==> src/rtl/mmio_pkg.sv <==
// Shared constants for the MIPS I/O region: region nibble and register offsets.
package mmio_pkg;

  localparam logic [3:0] IO_REGION   = 4'b1000;

  localparam logic [7:0] OFF_TX_STAT = 8'h00;
  localparam logic [7:0] OFF_RX_STAT = 8'h04;
  localparam logic [7:0] OFF_RX_DATA = 8'h08;
  localparam logic [7:0] OFF_TX_DATA = 8'h0C;
  localparam logic [7:0] OFF_CYC     = 8'h10;
  localparam logic [7:0] OFF_INSTR   = 8'h14;
  localparam logic [7:0] OFF_CNT_RST = 8'h18;

  function automatic logic is_io_reg(input logic [7:0] off);
    return (off == OFF_TX_STAT) || (off == OFF_RX_STAT) || (off == OFF_RX_DATA) ||
           (off == OFF_TX_DATA) || (off == OFF_CYC)     || (off == OFF_INSTR)   ||
           (off == OFF_CNT_RST);
  endfunction

endpackage

==> src/rtl/sync_fifo.sv <==
// Single-clock FIFO with synchronous reset; push is ignored when full, pop when empty.
module sync_fifo #(
  parameter int WIDTH = 8,
  parameter int DEPTH = 4
) (
  input  logic                     clk,
  input  logic                     rst,
  input  logic                     push,
  input  logic [WIDTH-1:0]         din,
  input  logic                     pop,
  output logic [WIDTH-1:0]         dout,
  output logic                     full,
  output logic                     empty,
  output logic [$clog2(DEPTH):0]   count
);

  localparam int AW = $clog2(DEPTH);

  logic [WIDTH-1:0] mem [DEPTH];
  logic [AW-1:0]    wr_ptr;
  logic [AW-1:0]    rd_ptr;
  logic             do_push;
  logic             do_pop;

  assign full    = (count == (AW + 1)'(DEPTH));
  assign empty   = (count == '0);
  assign do_push = push && !full;
  assign do_pop  = pop && !empty;
  assign dout    = mem[rd_ptr];

  always_ff @(posedge clk) begin
    if (do_push) begin
      mem[wr_ptr] <= din;
    end
  end

  // Pointers wrap naturally because DEPTH is a power of two.
  always_ff @(posedge clk) begin
    if (rst) begin
      wr_ptr <= '0;
      rd_ptr <= '0;
      count  <= '0;
    end else begin
      if (do_push) wr_ptr <= wr_ptr + 1'b1;
      if (do_pop)  rd_ptr <= rd_ptr + 1'b1;
      case ({do_push, do_pop})
        2'b10:   count <= count + 1'b1;
        2'b01:   count <= count - 1'b1;
        default: count <= count;
      endcase
    end
  end

endmodule

==> src/rtl/uart_mmio_unit.sv <==
// Memory-mapped UART and counter registers for the 0x8xxx_xxxx region of the MIPS pipeline.
module uart_mmio_unit
  import mmio_pkg::*;
#(
  parameter int RX_DEPTH = 4,
  parameter int CNT_W    = 32
) (
  input  logic        clk,
  input  logic        rst,
  input  logic        stall,
  input  logic [31:0] addr_e,
  input  logic        load_e,
  input  logic        store_e,
  input  logic [31:0] wdata_e,
  input  logic        retire,
  output logic [31:0] rdata_m,
  output logic        hit_m,
  output logic [7:0]  uart_din,
  output logic        uart_din_valid,
  input  logic        uart_din_ready,
  input  logic [7:0]  uart_dout,
  input  logic        uart_dout_valid,
  output logic        uart_dout_ready
);

  localparam int CW = $clog2(RX_DEPTH) + 1;

  logic             is_io;
  logic [7:0]       off;
  logic             is_load;
  logic             is_store;

  logic             rx_full;
  logic             rx_empty;
  logic [CW-1:0]    rx_count;
  logic [7:0]       rx_head;
  logic             rx_push;
  logic             rx_pop;
  logic [2:0]       rx_count_sat;

  logic [7:0]       tx_byte;
  logic             tx_full;
  logic             tx_ovf;
  logic             tx_handoff;
  logic             tx_write;
  logic             tx_accept;

  logic [CNT_W-1:0] cyc_cnt;
  logic [CNT_W-1:0] instr_cnt;
  logic             cnt_clear;

  logic [31:0]      rd_val;
  logic             rd_hit;
  logic             unused_bits;

  assign unused_bits = ^{addr_e[27:8], wdata_e[31:8]};

  // A simultaneous load and store is treated as a store.
  assign is_io    = (addr_e[31:28] == IO_REGION);
  assign off      = addr_e[7:0];
  assign is_store = store_e;
  assign is_load  = load_e && !store_e;

  assign uart_dout_ready = !rx_full;
  assign rx_push         = uart_dout_valid && !rx_full;
  assign rx_pop          = is_load && is_io && (off == OFF_RX_DATA) && !stall && !rx_empty;

  sync_fifo #(
    .WIDTH (8),
    .DEPTH (RX_DEPTH)
  ) u_rx_fifo (
    .clk   (clk),
    .rst   (rst),
    .push  (rx_push),
    .din   (uart_dout),
    .pop   (rx_pop),
    .dout  (rx_head),
    .full  (rx_full),
    .empty (rx_empty),
    .count (rx_count)
  );

  always_comb begin
    rx_count_sat = 3'd7;
    if (32'(rx_count) < 32'd7) begin
      rx_count_sat = 3'(rx_count);
    end
  end

  assign uart_din_valid = tx_full;
  assign uart_din       = tx_byte;
  assign tx_handoff     = tx_full && uart_din_ready;
  assign tx_write       = is_store && is_io && (off == OFF_TX_DATA) && !stall;
  assign tx_accept      = !tx_full || tx_handoff;
  assign cnt_clear      = is_store && is_io && (off == OFF_CNT_RST) && !stall;

  // Write-only registers (TX data, counter reset) still count as hits but read as zero.
  always_comb begin
    rd_val = '0;
    rd_hit = 1'b0;
    if (is_load && is_io && is_io_reg(off)) begin
      rd_hit = 1'b1;
      case (off)
        OFF_TX_STAT: rd_val = {30'd0, tx_ovf, !tx_full};
        OFF_RX_STAT: rd_val = {28'd0, rx_count_sat, !rx_empty};
        OFF_RX_DATA: rd_val = rx_empty ? 32'd0 : {24'd0, rx_head};
        OFF_CYC:     rd_val = 32'(cyc_cnt);
        OFF_INSTR:   rd_val = 32'(instr_cnt);
        default:     rd_val = '0;
      endcase
    end
  end

  always_ff @(posedge clk) begin
    if (rst) begin
      rdata_m <= '0;
      hit_m   <= 1'b0;
    end else if (!stall) begin
      rdata_m <= rd_val;
      hit_m   <= rd_hit;
    end
  end

  // A store that finds the holding register busy is dropped and recorded as overflow.
  always_ff @(posedge clk) begin
    if (rst) begin
      tx_byte <= '0;
      tx_full <= 1'b0;
      tx_ovf  <= 1'b0;
    end else begin
      if (tx_write && tx_accept) begin
        tx_byte <= wdata_e[7:0];
        tx_full <= 1'b1;
      end else if (tx_handoff) begin
        tx_full <= 1'b0;
      end
      if (cnt_clear) begin
        tx_ovf <= 1'b0;
      end else if (tx_write && !tx_accept) begin
        tx_ovf <= 1'b1;
      end
    end
  end

  always_ff @(posedge clk) begin
    if (rst) begin
      cyc_cnt   <= '0;
      instr_cnt <= '0;
    end else if (cnt_clear) begin
      cyc_cnt   <= '0;
      instr_cnt <= '0;
    end else begin
      cyc_cnt   <= cyc_cnt + 1'b1;
      instr_cnt <= instr_cnt + CNT_W'(retire);
    end
  end

endmodule

==> config.mk <==
export PLATFORM = ihp-sg13g2
export DESIGN_NAME = uart_mmio_unit
export DESIGN_NICKNAME = d
export VERILOG_FILES = /design/src/rtl/mmio_pkg.sv /design/src/rtl/sync_fifo.sv /design/src/rtl/uart_mmio_unit.sv
export SDC_FILE = /design/constraint.sdc
export NUM_CORES = 1
export LEC_CHECK = 0
export BUFFER_PORTS_ARGS = -buffer_cell sg13g2_buf_1
export CORE_ASPECT_RATIO = 1.1
export CORE_MARGIN = 20
export CORE_UTILIZATION = 57
export DETAILED_ROUTE_END_ITERATION = 8
export PLACE_DENSITY_LB_ADDON = 0.08
export SLEW_MARGIN = 5
export SYNTH_ARGS = -nofsm -noshare
export SYNTH_HDL_FRONTEND = slang
export SYNTH_SLANG_ARGS = --single-unit
==> constraint.sdc <==
create_clock -name clk -period 1.41 [get_ports clk]
set_input_delay 0.0705 -clock clk [delete_from_list [all_inputs] [get_ports clk]]
set_output_delay 0.0705 -clock clk [all_outputs]
set_load 0.01 [all_outputs]
==> results of run 1 <==
==> cell usage after synthesis <==
master | n | area share [%]
nor4_1 | 5 | 0.41
nor2_2 | 6 | 0.49
buf_1 | 25 | 1.4
a21oi_1 | 43 | 2.9
o21ai_1 | 36 | 2.4
inv_1 | 13 | 0.53
nand2_2 | 2 | 0.16
or2_1 | 3 | 0.20
nand2_1 | 64 | 3.5
or3_1 | 4 | 0.38
nor3_1 | 13 | 0.88
and3_1 | 4 | 0.38
a221oi_1 | 2 | 0.22
xor2_1 | 48 | 5.2
nand2b_1 | 9 | 0.61
buf_8 | 5 | 0.88
and2_1 | 9 | 0.61
and4_1 | 6 | 0.65
mux2_1 | 38 | 5.1
xnor2_1 | 18 | 2.0
nand3b_1 | 2 | 0.19
buf_2 | 17 | 1.2
mux4_1 | 10 | 2.8
nor2b_1 | 28 | 1.9
a22oi_1 | 6 | 0.49
nor2_1 | 84 | 4.6
tiehi | 1 | 0.054
nand4_1 | 25 | 2.0
nor3_2 | 4 | 0.49
buf_4 | 4 | 0.43
nor4_2 | 3 | 0.49
nand3_1 | 35 | 2.4
dfrbpq_1 | 148 | 54
==> where the power goes <==
part           switching, mW  internal [mW]
registers              0.113           6.11
clock network           1.47           3.39
logic                  0.257          0.320
total                   1.84           9.82
==> tightest hold or removal path, delay by kind of cell <==
family                 cells  cell delay, ns
AO/OA/AOI/OAI              1            0.05
buffers and inverters      2            0.18
AND/OR/NAND/NOR            1            0.05
==> layer usage <==
layer | GRT usage (%) | wire length, um | vias up
Metal3 | 12.9 | 9540 | 116
Metal4 | 0.109 | 847 | 3
Metal1 | - | - | 3108
Metal5 | 0 | 35 | -
Metal2 | 23.7 | 13500 | 2506
==> state kept, by name, indices dropped and copies added, names as in the netlist, named ones only <==
name / flops
uart_din: 8
hit_m: 1
u_rx_fifo.count: 3
u_rx_fifo.mem: 32
tx_ovf: 1
instr_cnt: 32
cyc_cnt: 32
uart_din_valid: 1
u_rx_fifo.rd_ptr: 2
rdata_m: 32
u_rx_fifo.wr_ptr: 2
==> cell families (layout without fill, tap and decap cells) <==
kind of cell | after synthesis | count (layout) | share of synthesized area [%]
and+or+nand+nor | 306 | 306 | 20.3
DFF | 148 | 148 | 54.1
AOI/OAI and AO/OA | 87 | 87 | 6.05
xor gates and xnor gates | 66 | 66 | 7.15
buffers and inverters | 64 | 258 | 4.35
muxes | 48 | 48 | 7.99
other | 1 | 148 | 0.0542
==> worst max-delay path by stage <==
stage / cells past startpoint / endpoint / slack, ns / startpoint
after global routing: 8 / cyc_cnt[25]$_SDFF_PP0_ / -0.01 / cyc_cnt[12]$_SDFF_PP0_
final: 4 / u_rx_fifo.mem[2][3]$_DFFE_PP_ / 0.09 / u_rx_fifo.count[0]$_SDFFE_PP0P_
after global placement: 7 / cyc_cnt[12]$_SDFF_PP0_ / 0.07 / cyc_cnt[3]$_SDFF_PP0_
after detailed placement: 9 / instr_cnt[24]$_SDFF_PP0_ / -0.006 / addr_e[0]
after CTS: 7 / cyc_cnt[25]$_SDFF_PP0_ / 0.02 / cyc_cnt[12]$_SDFF_PP0_
after floorplan: 8 / cyc_cnt[29]$_SDFF_PP0_ / 0.18 / cyc_cnt[0]$_SDFF_PP0_
==> cell usage in the layout, fill, tap and decap left out, types with 25 or more instances in the layout <==
master    netlist  layout
dfrbpq_1      148     148
tiehi           1     148
buf_1          25     140
nor2_1         84      84
nand2_1        64      64
xor2_1         48      48
a21oi_1        43      43
buf_8           5      43
mux2_1         38      38
o21ai_1        36      36
nand3_1        35      35
nor2b_1        28      28
inv_1          13      25
nand4_1        25      25
==> repair_timing <==
action,in CTS,in global routing
hold buffers,20,0
gates resized for setup,1,1
endpoints found under the setup margin,1,6
endpoints found under the hold margin,44,0
setup buffers,0,1
pin swaps,0,3
==> through the flow <==
| stage | std cells | cell area, um^2 | utilization (%) | setup TNS [ns] | hold WS (ns) |
|---|---|---|---|---|---|
| after global placement | 978 | 15300 | 67.8 | 0 | 0.241 |
| after floorplan | 867 | 14500 | - | 0 | 0.176 |
| final | 1061 | 17200 | 76.3 | 0 | 0.0319 |
| after detailed placement | 979 | 15300 | 67.8 | -0.00830 | 0.249 |
| after global routing | 1061 | 17200 | 76.3 | -0.0102 | 0.0355 |
| after CTS | 1060 | 17200 | 76.2 | 0 | 0.0245 |
==> cell type report <==
type	instances	area (um^2)
multi-input cells	507	5560
fillers	930	5370
clock buffers	49	1500
inverters	13	70.8
repair buffers	184	1720
clock inverters	12	65.3
flip-flops and latches	148	7250
tie cells	148	1070
==> results_tabular.tex, run 1 <==
\begin{tabular}{lr}
\hline
Metric & Value \\
\hline
\multicolumn{2}{l}{\textbf{Floorplanning}} \\
Initial standard-cell utilization of the core & 59.2\% \\
Number of primary I/O pins & 123 \\
Floorplan die area & about 37000 um\^{}2 \\
Die span in y & between 200 and 250 um \\
\# rows & 41 \\
Horizontal extent of the die & 186 um \\
Tap Cells & 0 \\
Std-Cell Core Area & 22600 um\^{}2 \\
\multicolumn{2}{l}{\textbf{Critical path}} \\
CP required & 1.65 ns \\
Startpoint kind of the worst setup timing path & flip-flop \\
Start-to-end type of the worst setup path & flip-flop to flip-flop \\
Worst path bufs/invs & 0 \\
CP max stage delay & 0.53 ns \\
Crit path capture type & flip-flop \\
Slack of the worst reg-to-reg path & around 0.085 ns \\
Maximum fanout encountered on the critical timing path & 8 \\
CP cell instances & nor2\_1 > a21oi\_1 > nand3b\_1 > mux2\_1 \\
Reg-to-Reg End & u\_rx\_fifo.mem[2][3]\$\_DFFE\_PP\_ \\
Worst-case reg-to-reg path depth & 4 \\
Worst path slowest cell & nand3b\_1 \\
R2r startpoint & u\_rx\_fifo.count[0]\$\_SDFFE\_PP0P\_ \\
Critical path's top delay family & simple AND/OR/NAND/NOR gates \\
WP data arrival & between 1.5 and 2 ns \\
\multicolumn{2}{l}{\textbf{STA}} \\
Highest Clock Rate & 755 MHz \\
Pins over their fanout limit & 1 \\
Max-slew violation total from the final report & 0 \\
Worst clock skew & approximately 0.0084 ns \\
Minimum clock period after layout & between 1 and 1.5 ns \\
Final Hold Fails & 0 \\
Finish-stage setup viols & 0 \\
Worst Setup Slack, final & 0.0855 ns \\
Worst relative slew slack & about 77\% \\
Period Utilization, post-route & between 90\% and 100\% \\
Worst Max-Slew Pin Slew & 0.571 ns \\
\multicolumn{2}{l}{\textbf{Power}} \\
Pwr dens & 676 nW/um\^{}2 \\
Static leakage & 456 nW \\
Overall power of the completed layout & approximately 12 mW \\
Maximum vdd ir drop & around 23000 uV \\
\multicolumn{2}{l}{\textbf{Logic synthesis}} \\
Number of instances in the synthesized netlist & 720 \\
Synth Area per Inst & 18.6 um\^{}2 \\
Sequential-to-total area share from yosys stat & 54.1\% \\
Mapped cell area & between 10000 and 15000 um\^{}2 \\
Total of warnings raised by yosys & 1 \\
Post-synthesis sequential element count & 148 \\
Count of distinct cell types in the synthesized netlist & 33 \\
\multicolumn{2}{l}{\textbf{CTS}} \\
Maximum root-to-sink buffer count & 3 \\
CTS sink cnt & 148 \\
Depth of the CTS H-tree & 5 \\
CTS Root Buffer Type & buf\_8 \\
Clk slew on worst S/H paths & 0.03 ns \\
Clock latency of the later-clocked register in the worst-skew pair & 0.37 ns \\
Total CTS buffers & 49 \\
CTS tree & done \\
\multicolumn{2}{l}{\textbf{Route}} \\
Number of vias in the routed layout & 5733 \\
Initial drt markers & about 270 \\
Detailed-routing iteration count for the pre-antenna-repair pass & 4 \\
DRC Markers & 0 \\
Via density per instance & 5.40 \\
Routed wire length & 23900 um \\
Antenna Nets Post-Route & 0 \\
Post-detailed-route wirelength per cell & 22.5 um \\
\multicolumn{2}{l}{\textbf{GRT}} \\
Antenna violations before repair & 0 \\
Global-route wire length before repair & 38300 um \\
Number of global-route vias before repair & between 6000 and 7000 \\
Global-route congestion overflow total & 0 \\
Pin count of the biggest net entering global routing & 17 \\
Overall Global Routing Usage & 8.87\% \\
\multicolumn{2}{l}{\textbf{Place}} \\
Worst slack at placement & -0.00601 ns \\
Count of input and output buffers & 78 \\
Post-detail-place hpwl & 17900 um \\
Routability-driven placement congestion ratio & 0.561 \\
\multicolumn{2}{l}{\textbf{Flow run}} \\
\# Max-Cap Violations & 0 \\
\multicolumn{2}{l}{\textbf{Outcome}} \\
Failing checks & max-fanout violations \\
Result of the run & finished with violations \\
\multicolumn{2}{l}{\textbf{Finish}} \\
Area growth from synthesis to layout & 28.8\% \\
Net count reported at finish & 1131 \\
Count of inserted antenna diode cells & 0 \\
Share of cells above drive strength 1 & 8.39\% \\
\multicolumn{2}{l}{\textbf{Worst hold path}} \\
Capture endpoint of the worst hold path & rdata\_m[1]\$\_SDFFE\_PP0N\_ \\
Hold path cells & 4 \\
Class of the most critical hold timing path & input port to flip-flop \\
Hold path startpoint & stall \\
\hline
\end{tabular}
(Power assumes the default switching activity.)
==> inputs of run 2 (changes only) <==
--- a/config.mk
+++ b/config.mk
@@ -9,9 +9,12 @@
 export CORE_ASPECT_RATIO = 1.1
 export CORE_MARGIN = 20
 export CORE_UTILIZATION = 57
+export CTS_CLUSTER_DIAMETER = 50
 export DETAILED_ROUTE_END_ITERATION = 8
 export PLACE_DENSITY_LB_ADDON = 0.08
+export REMOVE_ABC_BUFFERS = 1
 export SLEW_MARGIN = 5
 export SYNTH_ARGS = -nofsm -noshare
 export SYNTH_HDL_FRONTEND = slang
+export SYNTH_HIERARCHICAL = 1
 export SYNTH_SLANG_ARGS = --single-unit
==> results_tabular.tex, run 2 <==
\begin{tabular}{lr}
\hline
Metric & Value \\
\hline
\multicolumn{2}{l}{\textbf{Finish}} \\
Filler Cell Count & 931 (was 930) \\
Post-Layout Inst Area & 17300 um\^{}2 (was 17200 um\^{}2) \\
Share of cells above drive strength 1 & 8.61\% (was 8.39\%) \\
Multi-input gate area & 5540 um\^{}2 (was 5560 um\^{}2) \\
Count of inserted antenna diode cells & 0 (unchanged) \\
Area growth from synthesis to layout & 29.0\% (was 28.8\%) \\
Most frequent cells in the layout & buf\_1 (153), dfrbpq\_1 (148), tiehi (148), nor2\_1 (79), nand2\_1 (64) (was dfrbpq\_1 (148), tiehi (148), buf\_1 (140), nor2\_1 (84), nand2\_1 (64)) \\
FF/Latch Area & 7250 um\^{}2 (unchanged) \\
Most frequent standard cell in the layout excluding fill and tap cells & buf\_1 \\
Net count reported at finish & 1150 (was 1131) \\
\multicolumn{2}{l}{\textbf{Power}} \\
Pwr dens & 670 nW/um\^{}2 (was 676 nW/um\^{}2) \\
Static leakage & 449 nW (was 456 nW) \\
Maximum vdd ir drop & 16500 uV (was 22700 uV) \\
Overall power of the completed layout & 11.6 mW (was 11.7 mW) \\
\multicolumn{2}{l}{\textbf{STA}} \\
Pins over their fanout limit & 1 (unchanged) \\
Worst relative slew slack & 88.2\% (was 77.2\%) \\
Max-slew violation total from the final report & 0 (unchanged) \\
Finish-stage setup viols & 0 (unchanged) \\
Period Utilization, post-route & 99.5\% (was 93.9\%) \\
RSZ-0062 raised after global routing & true \\
Minimum clock period after layout & 1.40 ns (was 1.32 ns) \\
Worst Max-Slew Pin Slew & 0.296 ns (was 0.571 ns) \\
Worst Setup Slack, final & 0.00702 ns (was 0.0855 ns) \\
Highest Clock Rate & 713 MHz (was 755 MHz) \\
Worst clock skew & 0.00559 ns (was 0.00837 ns) \\
Final Hold Fails & 0 (unchanged) \\
\multicolumn{2}{l}{\textbf{CTS}} \\
CTS tree & done (unchanged) \\
Clock latency of the later-clocked register in the worst-skew pair & 0.36 ns (was 0.37 ns) \\
Total CTS buffers & 49 (unchanged) \\
CTS sink cnt & 148 (unchanged) \\
Depth of the CTS H-tree & 5 (unchanged) \\
CTS Root Buffer Type & buf\_8 (unchanged) \\
Maximum root-to-sink buffer count & 3 (unchanged) \\
Clk slew on worst S/H paths & 0.03 ns (about the same) \\
\multicolumn{2}{l}{\textbf{Floorplanning}} \\
Floorplan die area & 37400 um\^{}2 (about the same) \\
Std-Cell Core Area & 22600 um\^{}2 (unchanged) \\
Horizontal extent of the die & 186 um (about the same) \\
\# rows & 41 (unchanged) \\
Tap Cells & 0 (unchanged) \\
Die span in y & 201 um (about the same) \\
Number of primary I/O pins & 123 (unchanged) \\
Initial standard-cell utilization of the core & 59.3\% (was 59.2\%) \\
\multicolumn{2}{l}{\textbf{Route}} \\
Length of routed wiring on Metal2 & 13900 um (was 13500 um) \\
Number of vias in the routed layout & 5910 (was 5733) \\
Antenna Nets Post-Route & 0 (unchanged) \\
Wire length on Metal4 & 573 um (was 847 um) \\
Via density per instance & 5.47 (was 5.40) \\
Topmost layer with routed signal wires & Metal5 (unchanged) \\
Post-detailed-route wirelength per cell & 22.6 um (was 22.5 um) \\
Routed wire length & 24400 um (was 23900 um) \\
Metal3 Routed Length & 9900 um (was 9540 um) \\
DRC Markers & 0 (unchanged) \\
Detailed-routing iteration count for the pre-antenna-repair pass & 4 (unchanged) \\
Initial drt markers & 321 (was 272) \\
\multicolumn{2}{l}{\textbf{GRT}} \\
Global-route wire length before repair & 38900 um (was 38300 um) \\
Global-route congestion overflow total & 0 (unchanged) \\
Antenna violations before repair & 0 (unchanged) \\
Overall Global Routing Usage & 8.95\% (was 8.87\%) \\
Number of global-route vias before repair & 6200 (was 6071) \\
Pin count of the biggest net entering global routing & 17 (unchanged) \\
\multicolumn{2}{l}{\textbf{Place}} \\
Routability-driven placement congestion ratio & 0.558 (was 0.561) \\
Cell area after placement & 15200 um\^{}2 (was 15300 um\^{}2) \\
Worst slack at placement & -0.0411 ns (was -0.00601 ns) \\
Post-detail-place hpwl & 17800 um (was 17900 um) \\
Count of input and output buffers & 78 (unchanged) \\
\multicolumn{2}{l}{\textbf{Logic synthesis}} \\
Fraction of the mapped netlist area in simple logic gates & 20.0\% (was 20.3\%) \\
Area share of xor/xnor cells in the synthesized design & 5.95\% (was 7.15\%) \\
Post-synthesis sequential element count & 148 (unchanged) \\
Synth Area per Inst & 18.5 um\^{}2 (was 18.6 um\^{}2) \\
Area fraction in compound gates after synthesis & 7.56\% (was 6.05\%) \\
Leading post-synthesis cells by instance count & dfrbpq\_1 (148), nor2\_1 (79), nand2\_1 (64) (was dfrbpq\_1 (148), nor2\_1 (84), nand2\_1 (64)) \\
Total of warnings raised by yosys & 4 (was 1) \\
Share of synthesized area spent on multiplexers & 7.56\% (was 7.99\%) \\
Number of instances in the synthesized netlist & 727 (was 720) \\
Cell taking the most area after synthesis & dfrbpq\_1 (unchanged) \\
Main combinational cell family by area after synthesis & simple AND/OR/NAND/NOR gates (unchanged) \\
Ranking of synthesized cells by area & dfrbpq\_1 (54\%), mux2\_1 (5.0\%), nor2\_1 (4.3\%) (was dfrbpq\_1 (54\%), xor2\_1 (5.2\%), mux2\_1 (5.1\%)) \\
Count of distinct cell types in the synthesized netlist & 36 (was 33) \\
Fraction of synthesized cell area taken by the top area cell type & 54.0\% (was 54.1\%) \\
Top\_reg\_cell synth & dfrbpq\_1 (unchanged) \\
Mapped cell area & 13400 um\^{}2 (about the same) \\
Sequential-to-total area share from yosys stat & 54.0\% (was 54.1\%) \\
Leading cell type by number of instances after synthesis & dfrbpq\_1 (unchanged) \\
\multicolumn{2}{l}{\textbf{Critical path}} \\
Critical path's top delay family & simple AND/OR/NAND/NOR gates (unchanged) \\
Crit path capture type & flip-flop (unchanged) \\
Maximum fanout encountered on the critical timing path & 6 (was 8) \\
CP max stage delay & 0.20 ns (was 0.53 ns) \\
Most frequent CP cell & buf\_2 \\
CP cell instances & nand4\_1 > buf\_2 > nor4\_2 > buf\_2 > nand3\_1 > buf\_2 > or3\_1 > a21oi\_2 (was nor2\_1 > a21oi\_1 > nand3b\_1 > mux2\_1) \\
Worst path bufs/invs & 3 (was 0) \\
Start-to-end type of the worst setup path & flip-flop to flip-flop (unchanged) \\
Worst path slowest cell & nor4\_2 (was nand3b\_1) \\
Startpoint kind of the worst setup timing path & flip-flop (unchanged) \\
WP data arrival & 1.64 ns (was 1.57 ns) \\
CP required & 1.65 ns (about the same) \\
Slack of the worst reg-to-reg path & 0.007 ns (was 0.09 ns) \\
\multicolumn{2}{l}{\textbf{Worst hold path}} \\
Class of the most critical hold timing path & input port to flip-flop (unchanged) \\
\multicolumn{2}{l}{\textbf{Outcome}} \\
Failing checks & max-fanout violations (unchanged) \\
Result of the run & finished with violations (unchanged) \\
\multicolumn{2}{l}{\textbf{Flow run}} \\
\# Max-Cap Violations & 0 (unchanged) \\
\hline
\end{tabular}
==> run 2: cell types whose count changed in the layout (fill, tap and decap cells not counted), sizes merged, moves of 5 or more <==
cell,before,now
a21oi,43,54
nor2,90,82
nand3,35,22
xor2,48,34
buf,213,227
o21ai,36,49
nand2b,9,14
inv,25,30
or3,4,14
==> run 2: cells by family after synthesis <==
logic type / after synthesis
AOI/OAI and AO/OA: 110
muxes: 46
other: 2
DFF: 148
and+or+nand+nor: 296
xor gates and xnor gates: 55
buffers and inverters: 70
==> run 2: metrics by stage <==
stage	hold slack (ns)	util (%)	setup TNS, ns	cells
finish	0.0360	76.5	0	1080
floorplan	0.123	-	-2.53	821
global placement	0.240	67.2	-0.00275	986
detailed placement	0.243	67.2	-0.224	986
global route	0.0282	76.5	-1.20	1080
CTS	0.0186	75.8	0	1071
==> run 2: tightest hold or removal path, delay by kind of cell <==
family                 cells  cell delay, ns
buffers and inverters      2            0.17
XOR/XNOR                   1            0.09
AND/OR/NAND/NOR            1            0.04
==> run 2: path summary, 6_finish.rpt <==
kind,from,to,cells after the start
setup / recovery,instr_cnt[5]$_SDFF_PP0_,instr_cnt[30]$_SDFF_PP0_,8
hold / removal,retire,instr_cnt[0]$_SDFF_PP0_,4
setup reg to reg,instr_cnt[5]$_SDFF_PP0_,instr_cnt[30]$_SDFF_PP0_,8
hold reg to reg,rdata_m[30]$_SDFFE_PP0N_,rdata_m[30]$_SDFFE_PP0N_,2
==> run 2: routing by layer <==
layer,vias to the layer above,track usage [%]
Metal2,2644,24.0
Metal3,98,13.0
Metal4,2,0.0604
Metal1,3166,-
Metal5,-,0
==> run 2: report_power, final <==
part | internal [mW] | switching, mW | total [mW]
combinational | 0.291 | 0.241 | 0.532
sequential | 6.10 | 0.112 | 6.21
clock | 3.38 | 1.47 | 4.85
total | 9.78 | 1.82 | 11.6
==> run 2: layout make-up <==
type,count,share of cell area [%]
clock buffer,49,8.69
timing repair buffer,198,10.2
inverter,18,0.566
multi-input combinational,507,32.0
tie,148,6.21
clock inverter,12,0.377
sequential,148,41.9
==> run 2: what timing repair did <==
| item | 4_1_cts | 5_1_grt |
|---|---|---|
| setup buffers | 4 | 9 |
| gates resized for setup | 1 | 11 |
| pin swaps | 4 | 18 |
| setup endpoints to repair | 13 | 27 |
| hold buffers | 20 | 0 |
| endpoints found under the hold margin | 44 | 0 |
==> inputs of run 3 (changes only) <==
--- a/config.mk
+++ b/config.mk
@@ -7,10 +7,10 @@
 export LEC_CHECK = 0
 export BUFFER_PORTS_ARGS = -buffer_cell sg13g2_buf_1
 export CORE_ASPECT_RATIO = 1.1
-export CORE_MARGIN = 20
 export CORE_UTILIZATION = 57
 export CTS_CLUSTER_DIAMETER = 50
 export DETAILED_ROUTE_END_ITERATION = 8
+export MAX_ROUTING_LAYER = Metal4
 export PLACE_DENSITY_LB_ADDON = 0.08
 export REMOVE_ABC_BUFFERS = 1
 export SLEW_MARGIN = 5
==> results_tabular.tex, run 3 (same netlist as run 2, synthesis figures left out) <==
\begin{tabular}{lr}
\hline
Metric & Value \\
\hline
\multicolumn{2}{l}{\textbf{STA}} \\
Finish-stage setup viols & 0 (unchanged) \\
Max-slew violation total from the final report & 0 (unchanged) \\
Period Utilization, post-route & 96.1\% (was 99.5\%) \\
Final Hold Fails & 0 (unchanged) \\
Worst Max-Slew Pin Slew & 0.335 ns (was 0.296 ns) \\
Minimum clock period after layout & 1.35 ns (was 1.40 ns) \\
RSZ-0062 raised after global routing & true (unchanged) \\
Highest Clock Rate & 738 MHz (was 713 MHz) \\
Worst clock skew & 0.00438 ns (was 0.00559 ns) \\
Worst relative slew slack & 86.6\% (was 88.2\%) \\
Worst Setup Slack, final & 0.0554 ns (was 0.00702 ns) \\
Pins over their fanout limit & 1 (unchanged) \\
\multicolumn{2}{l}{\textbf{Floorplanning}} \\
Horizontal extent of the die & 181 um (was 186 um) \\
Number of primary I/O pins & 123 (unchanged) \\
Initial standard-cell utilization of the core & 57.9\% (was 59.3\%) \\
\# rows & 42 (was 41) \\
Floorplan die area & 35500 um\^{}2 (was 37400 um\^{}2) \\
Std-Cell Core Area & 23200 um\^{}2 (was 22600 um\^{}2) \\
Die span in y & 196 um (was 201 um) \\
Tap Cells & 0 (unchanged) \\
\multicolumn{2}{l}{\textbf{Route}} \\
Number of vias in the routed layout & 5844 (was 5910) \\
Wire length on Metal4 & 714 um (was 573 um) \\
Topmost layer with routed signal wires & Metal4 (was Metal5) \\
Antenna Nets Post-Route & 0 (unchanged) \\
Length of routed wiring on Metal2 & 13600 um (was 13900 um) \\
Via density per instance & 5.41 (was 5.47) \\
Post-detailed-route wirelength per cell & 21.9 um (was 22.6 um) \\
Metal3 Routed Length & 9370 um (was 9900 um) \\
Routed wire length & 23700 um (was 24400 um) \\
Initial drt markers & 280 (was 321) \\
Detailed-routing iteration count for the pre-antenna-repair pass & 4 (unchanged) \\
DRC Markers & 0 (unchanged) \\
\multicolumn{2}{l}{\textbf{Finish}} \\
Net count reported at finish & 1150 (unchanged) \\
Share of cells above drive strength 1 & 7.69\% (was 8.61\%) \\
Area growth from synthesis to layout & 28.5\% (was 29.0\%) \\
Most frequent cells in the layout & buf\_1 (162), dfrbpq\_1 (148), tiehi (148), nor2\_1 (79), nand2\_1 (64) (was buf\_1 (153), dfrbpq\_1 (148), tiehi (148), nor2\_1 (79), nand2\_1 (64)) \\
Count of inserted antenna diode cells & 0 (unchanged) \\
Most frequent standard cell in the layout excluding fill and tap cells & buf\_1 (unchanged) \\
Final instance count without filler cells & 1080 (unchanged) \\
Post-Layout Inst Area & 17200 um\^{}2 (was 17300 um\^{}2) \\
\multicolumn{2}{l}{\textbf{Critical path}} \\
CP max stage delay & 0.21 ns (was 0.20 ns) \\
Startpoint kind of the worst setup timing path & flip-flop (unchanged) \\
Crit path capture type & flip-flop (unchanged) \\
Worst-case reg-to-reg path depth & 7 (was 8) \\
Maximum fanout encountered on the critical timing path & 8 (was 6) \\
CP required & 1.65 ns (about the same) \\
Start-to-end type of the worst setup path & flip-flop to flip-flop (unchanged) \\
R2r startpoint & instr\_cnt[1]\$\_SDFF\_PP0\_ (was instr\_cnt[5]\$\_SDFF\_PP0\_) \\
Slack of the worst reg-to-reg path & 0.06 ns (was 0.007 ns) \\
Worst path slowest cell & or4\_1 (was nor4\_2) \\
Reg-to-Reg End & instr\_cnt[27]\$\_SDFF\_PP0\_ (was instr\_cnt[30]\$\_SDFF\_PP0\_) \\
CP cell instances & nand4\_1 > nor4\_2 > buf\_2 > nand3\_1 > buf\_4 > or4\_1 > a21oi\_2 (was nand4\_1 > buf\_2 > nor4\_2 > buf\_2 > nand3\_1 > buf\_2 > or3\_1 > a21oi\_2) \\
WP data arrival & 1.59 ns (was 1.64 ns) \\
\multicolumn{2}{l}{\textbf{Place}} \\
Worst slack at placement & -0.0630 ns (was -0.0411 ns) \\
Routability-driven placement congestion ratio & 0.695 (was 0.558) \\
Post-placement cell count & 988 (was 986) \\
Count of input and output buffers & 78 (unchanged) \\
Post-detail-place hpwl & 17500 um (was 17800 um) \\
Cell area after placement & 15200 um\^{}2 (about the same) \\
\multicolumn{2}{l}{\textbf{Power}} \\
Static leakage & 481 nW (was 449 nW) \\
Pwr dens & 671 nW/um\^{}2 (was 670 nW/um\^{}2) \\
Maximum vdd ir drop & 11200 uV (was 16500 uV) \\
\multicolumn{2}{l}{\textbf{Worst hold path}} \\
Class of the most critical hold timing path & input port to flip-flop (unchanged) \\
Capture endpoint of the worst hold path & uart\_din[6]\$\_SDFFE\_PP0P\_ (was instr\_cnt[0]\$\_SDFF\_PP0\_) \\
Hold path startpoint & rst (was retire) \\
Hold path cells & 3 (was 4) \\
\multicolumn{2}{l}{\textbf{Outcome}} \\
Result of the run & finished with violations (unchanged) \\
Failing checks & max-fanout violations (unchanged) \\
\multicolumn{2}{l}{\textbf{CTS}} \\
CTS tree & done (unchanged) \\
Depth of the CTS H-tree & 5 (unchanged) \\
Clock latency of the later-clocked register in the worst-skew pair & 0.37 ns (was 0.36 ns) \\
Total CTS buffers & 49 (unchanged) \\
CTS sink cnt & 148 (unchanged) \\
Clk slew on worst S/H paths & 0.03 ns (about the same) \\
Maximum root-to-sink buffer count & 3 (unchanged) \\
CTS Root Buffer Type & buf\_8 (unchanged) \\
\multicolumn{2}{l}{\textbf{GRT}} \\
Global-route wire length before repair & 38300 um (was 38900 um) \\
Number of global-route vias before repair & 6109 (was 6200) \\
Overall Global Routing Usage & 12.6\% (was 8.95\%) \\
Antenna violations before repair & 0 (unchanged) \\
Pin count of the biggest net entering global routing & 17 (unchanged) \\
Global-route congestion overflow total & 0 (unchanged) \\
\multicolumn{2}{l}{\textbf{Flow run}} \\
\# Max-Cap Violations & 0 (unchanged) \\
\hline
\end{tabular}
[run 3: how the worst max path moves through the flow]
stage | from | to | slack, ns | depth (start not counted)
4_1_cts | u_rx_fifo/count[2]$_SDFFE_PP0P_ | u_rx_fifo/rd_ptr[1]$_SDFFE_PP0P_ | 0.008 | 8
5_1_grt | cyc_cnt[10]$_SDFF_PP0_ | cyc_cnt[27]$_SDFF_PP0_ | -0.03 | 7
6_report | instr_cnt[1]$_SDFF_PP0_ | instr_cnt[27]$_SDFF_PP0_ | 0.06 | 7
3_5_place_dp | stall | rdata_m[26]$_SDFFE_PP0N_ | -0.06 | 7
3_3_place_gp | stall | rdata_m[22]$_SDFFE_PP0N_ | -0.03 | 7
2_1_floorplan | instr_cnt[0]$_SDFF_PP0_ | instr_cnt[27]$_SDFF_PP0_ | -0.31 | 5
[run 3: metrics by stage]
| stage | util, % | setup TNS (ns) | hold slack (ns) | power [mW] |
|---|---|---|---|---|
| detailed placement | 65.7 | -1.19 | 0.245 | 6.74 |
| CTS | 73.7 | 0 | 0.0316 | 11.6 |
| floorplan | - | -2.53 | 0.123 | 6.54 |
| global placement | 65.6 | -0.0667 | 0.241 | 6.70 |
| finish | 74.4 | 0 | 0.0553 | 11.6 |
| global route | 74.4 | -0.0562 | 0.0486 | 11.9 |
[run 3: per-layer routing]
layer / vias to the layer above / GRT usage (%)
Metal1: 3174 / -
Metal2: 2544 / 24.8
Metal3: 126 / 12.9
Metal4: 0 / 0.0759
Metal5: - / -
[run 3: area by class of cell]
type	instances	area [um^2]
Clock inverter	12	65.3
Sequential cell	148	7250
Clock buffer	49	1500
Fill cell	1008	5930
Multi-Input combinational cell	507	5520
Inverter	18	98.0
Tie cell	148	1070
Timing Repair Buffer	198	1720
[run 3: report_power, final]
| part | internal (mW) | switching (mW) | total, mW |
|---|---|---|---|
| registers | 6.10 | 0.112 | 6.21 |
| logic | 0.290 | 0.242 | 0.532 |
| clock network | 3.38 | 1.44 | 4.83 |
| total | 9.77 | 1.80 | 11.6 |
[run 3: what timing repair did]
action                     4_1_cts  5_1_grt
gates cloned                     0        0
hold buffers                    18        0
setup endpoints to repair       11       34
gates resized for setup          0        8
setup buffers                    1       12
hold endpoints to repair        44        0
pin swaps                        2       11
[run 3: worst max-delay path: cells and delay by family (launching register included)]
kind	cells	cell delay (ns)
DFF	1	0.18
buffers and inverters	2	0.29
AOI/OAI and AO/OA	1	0.07
and+or+nand+nor	4	0.70
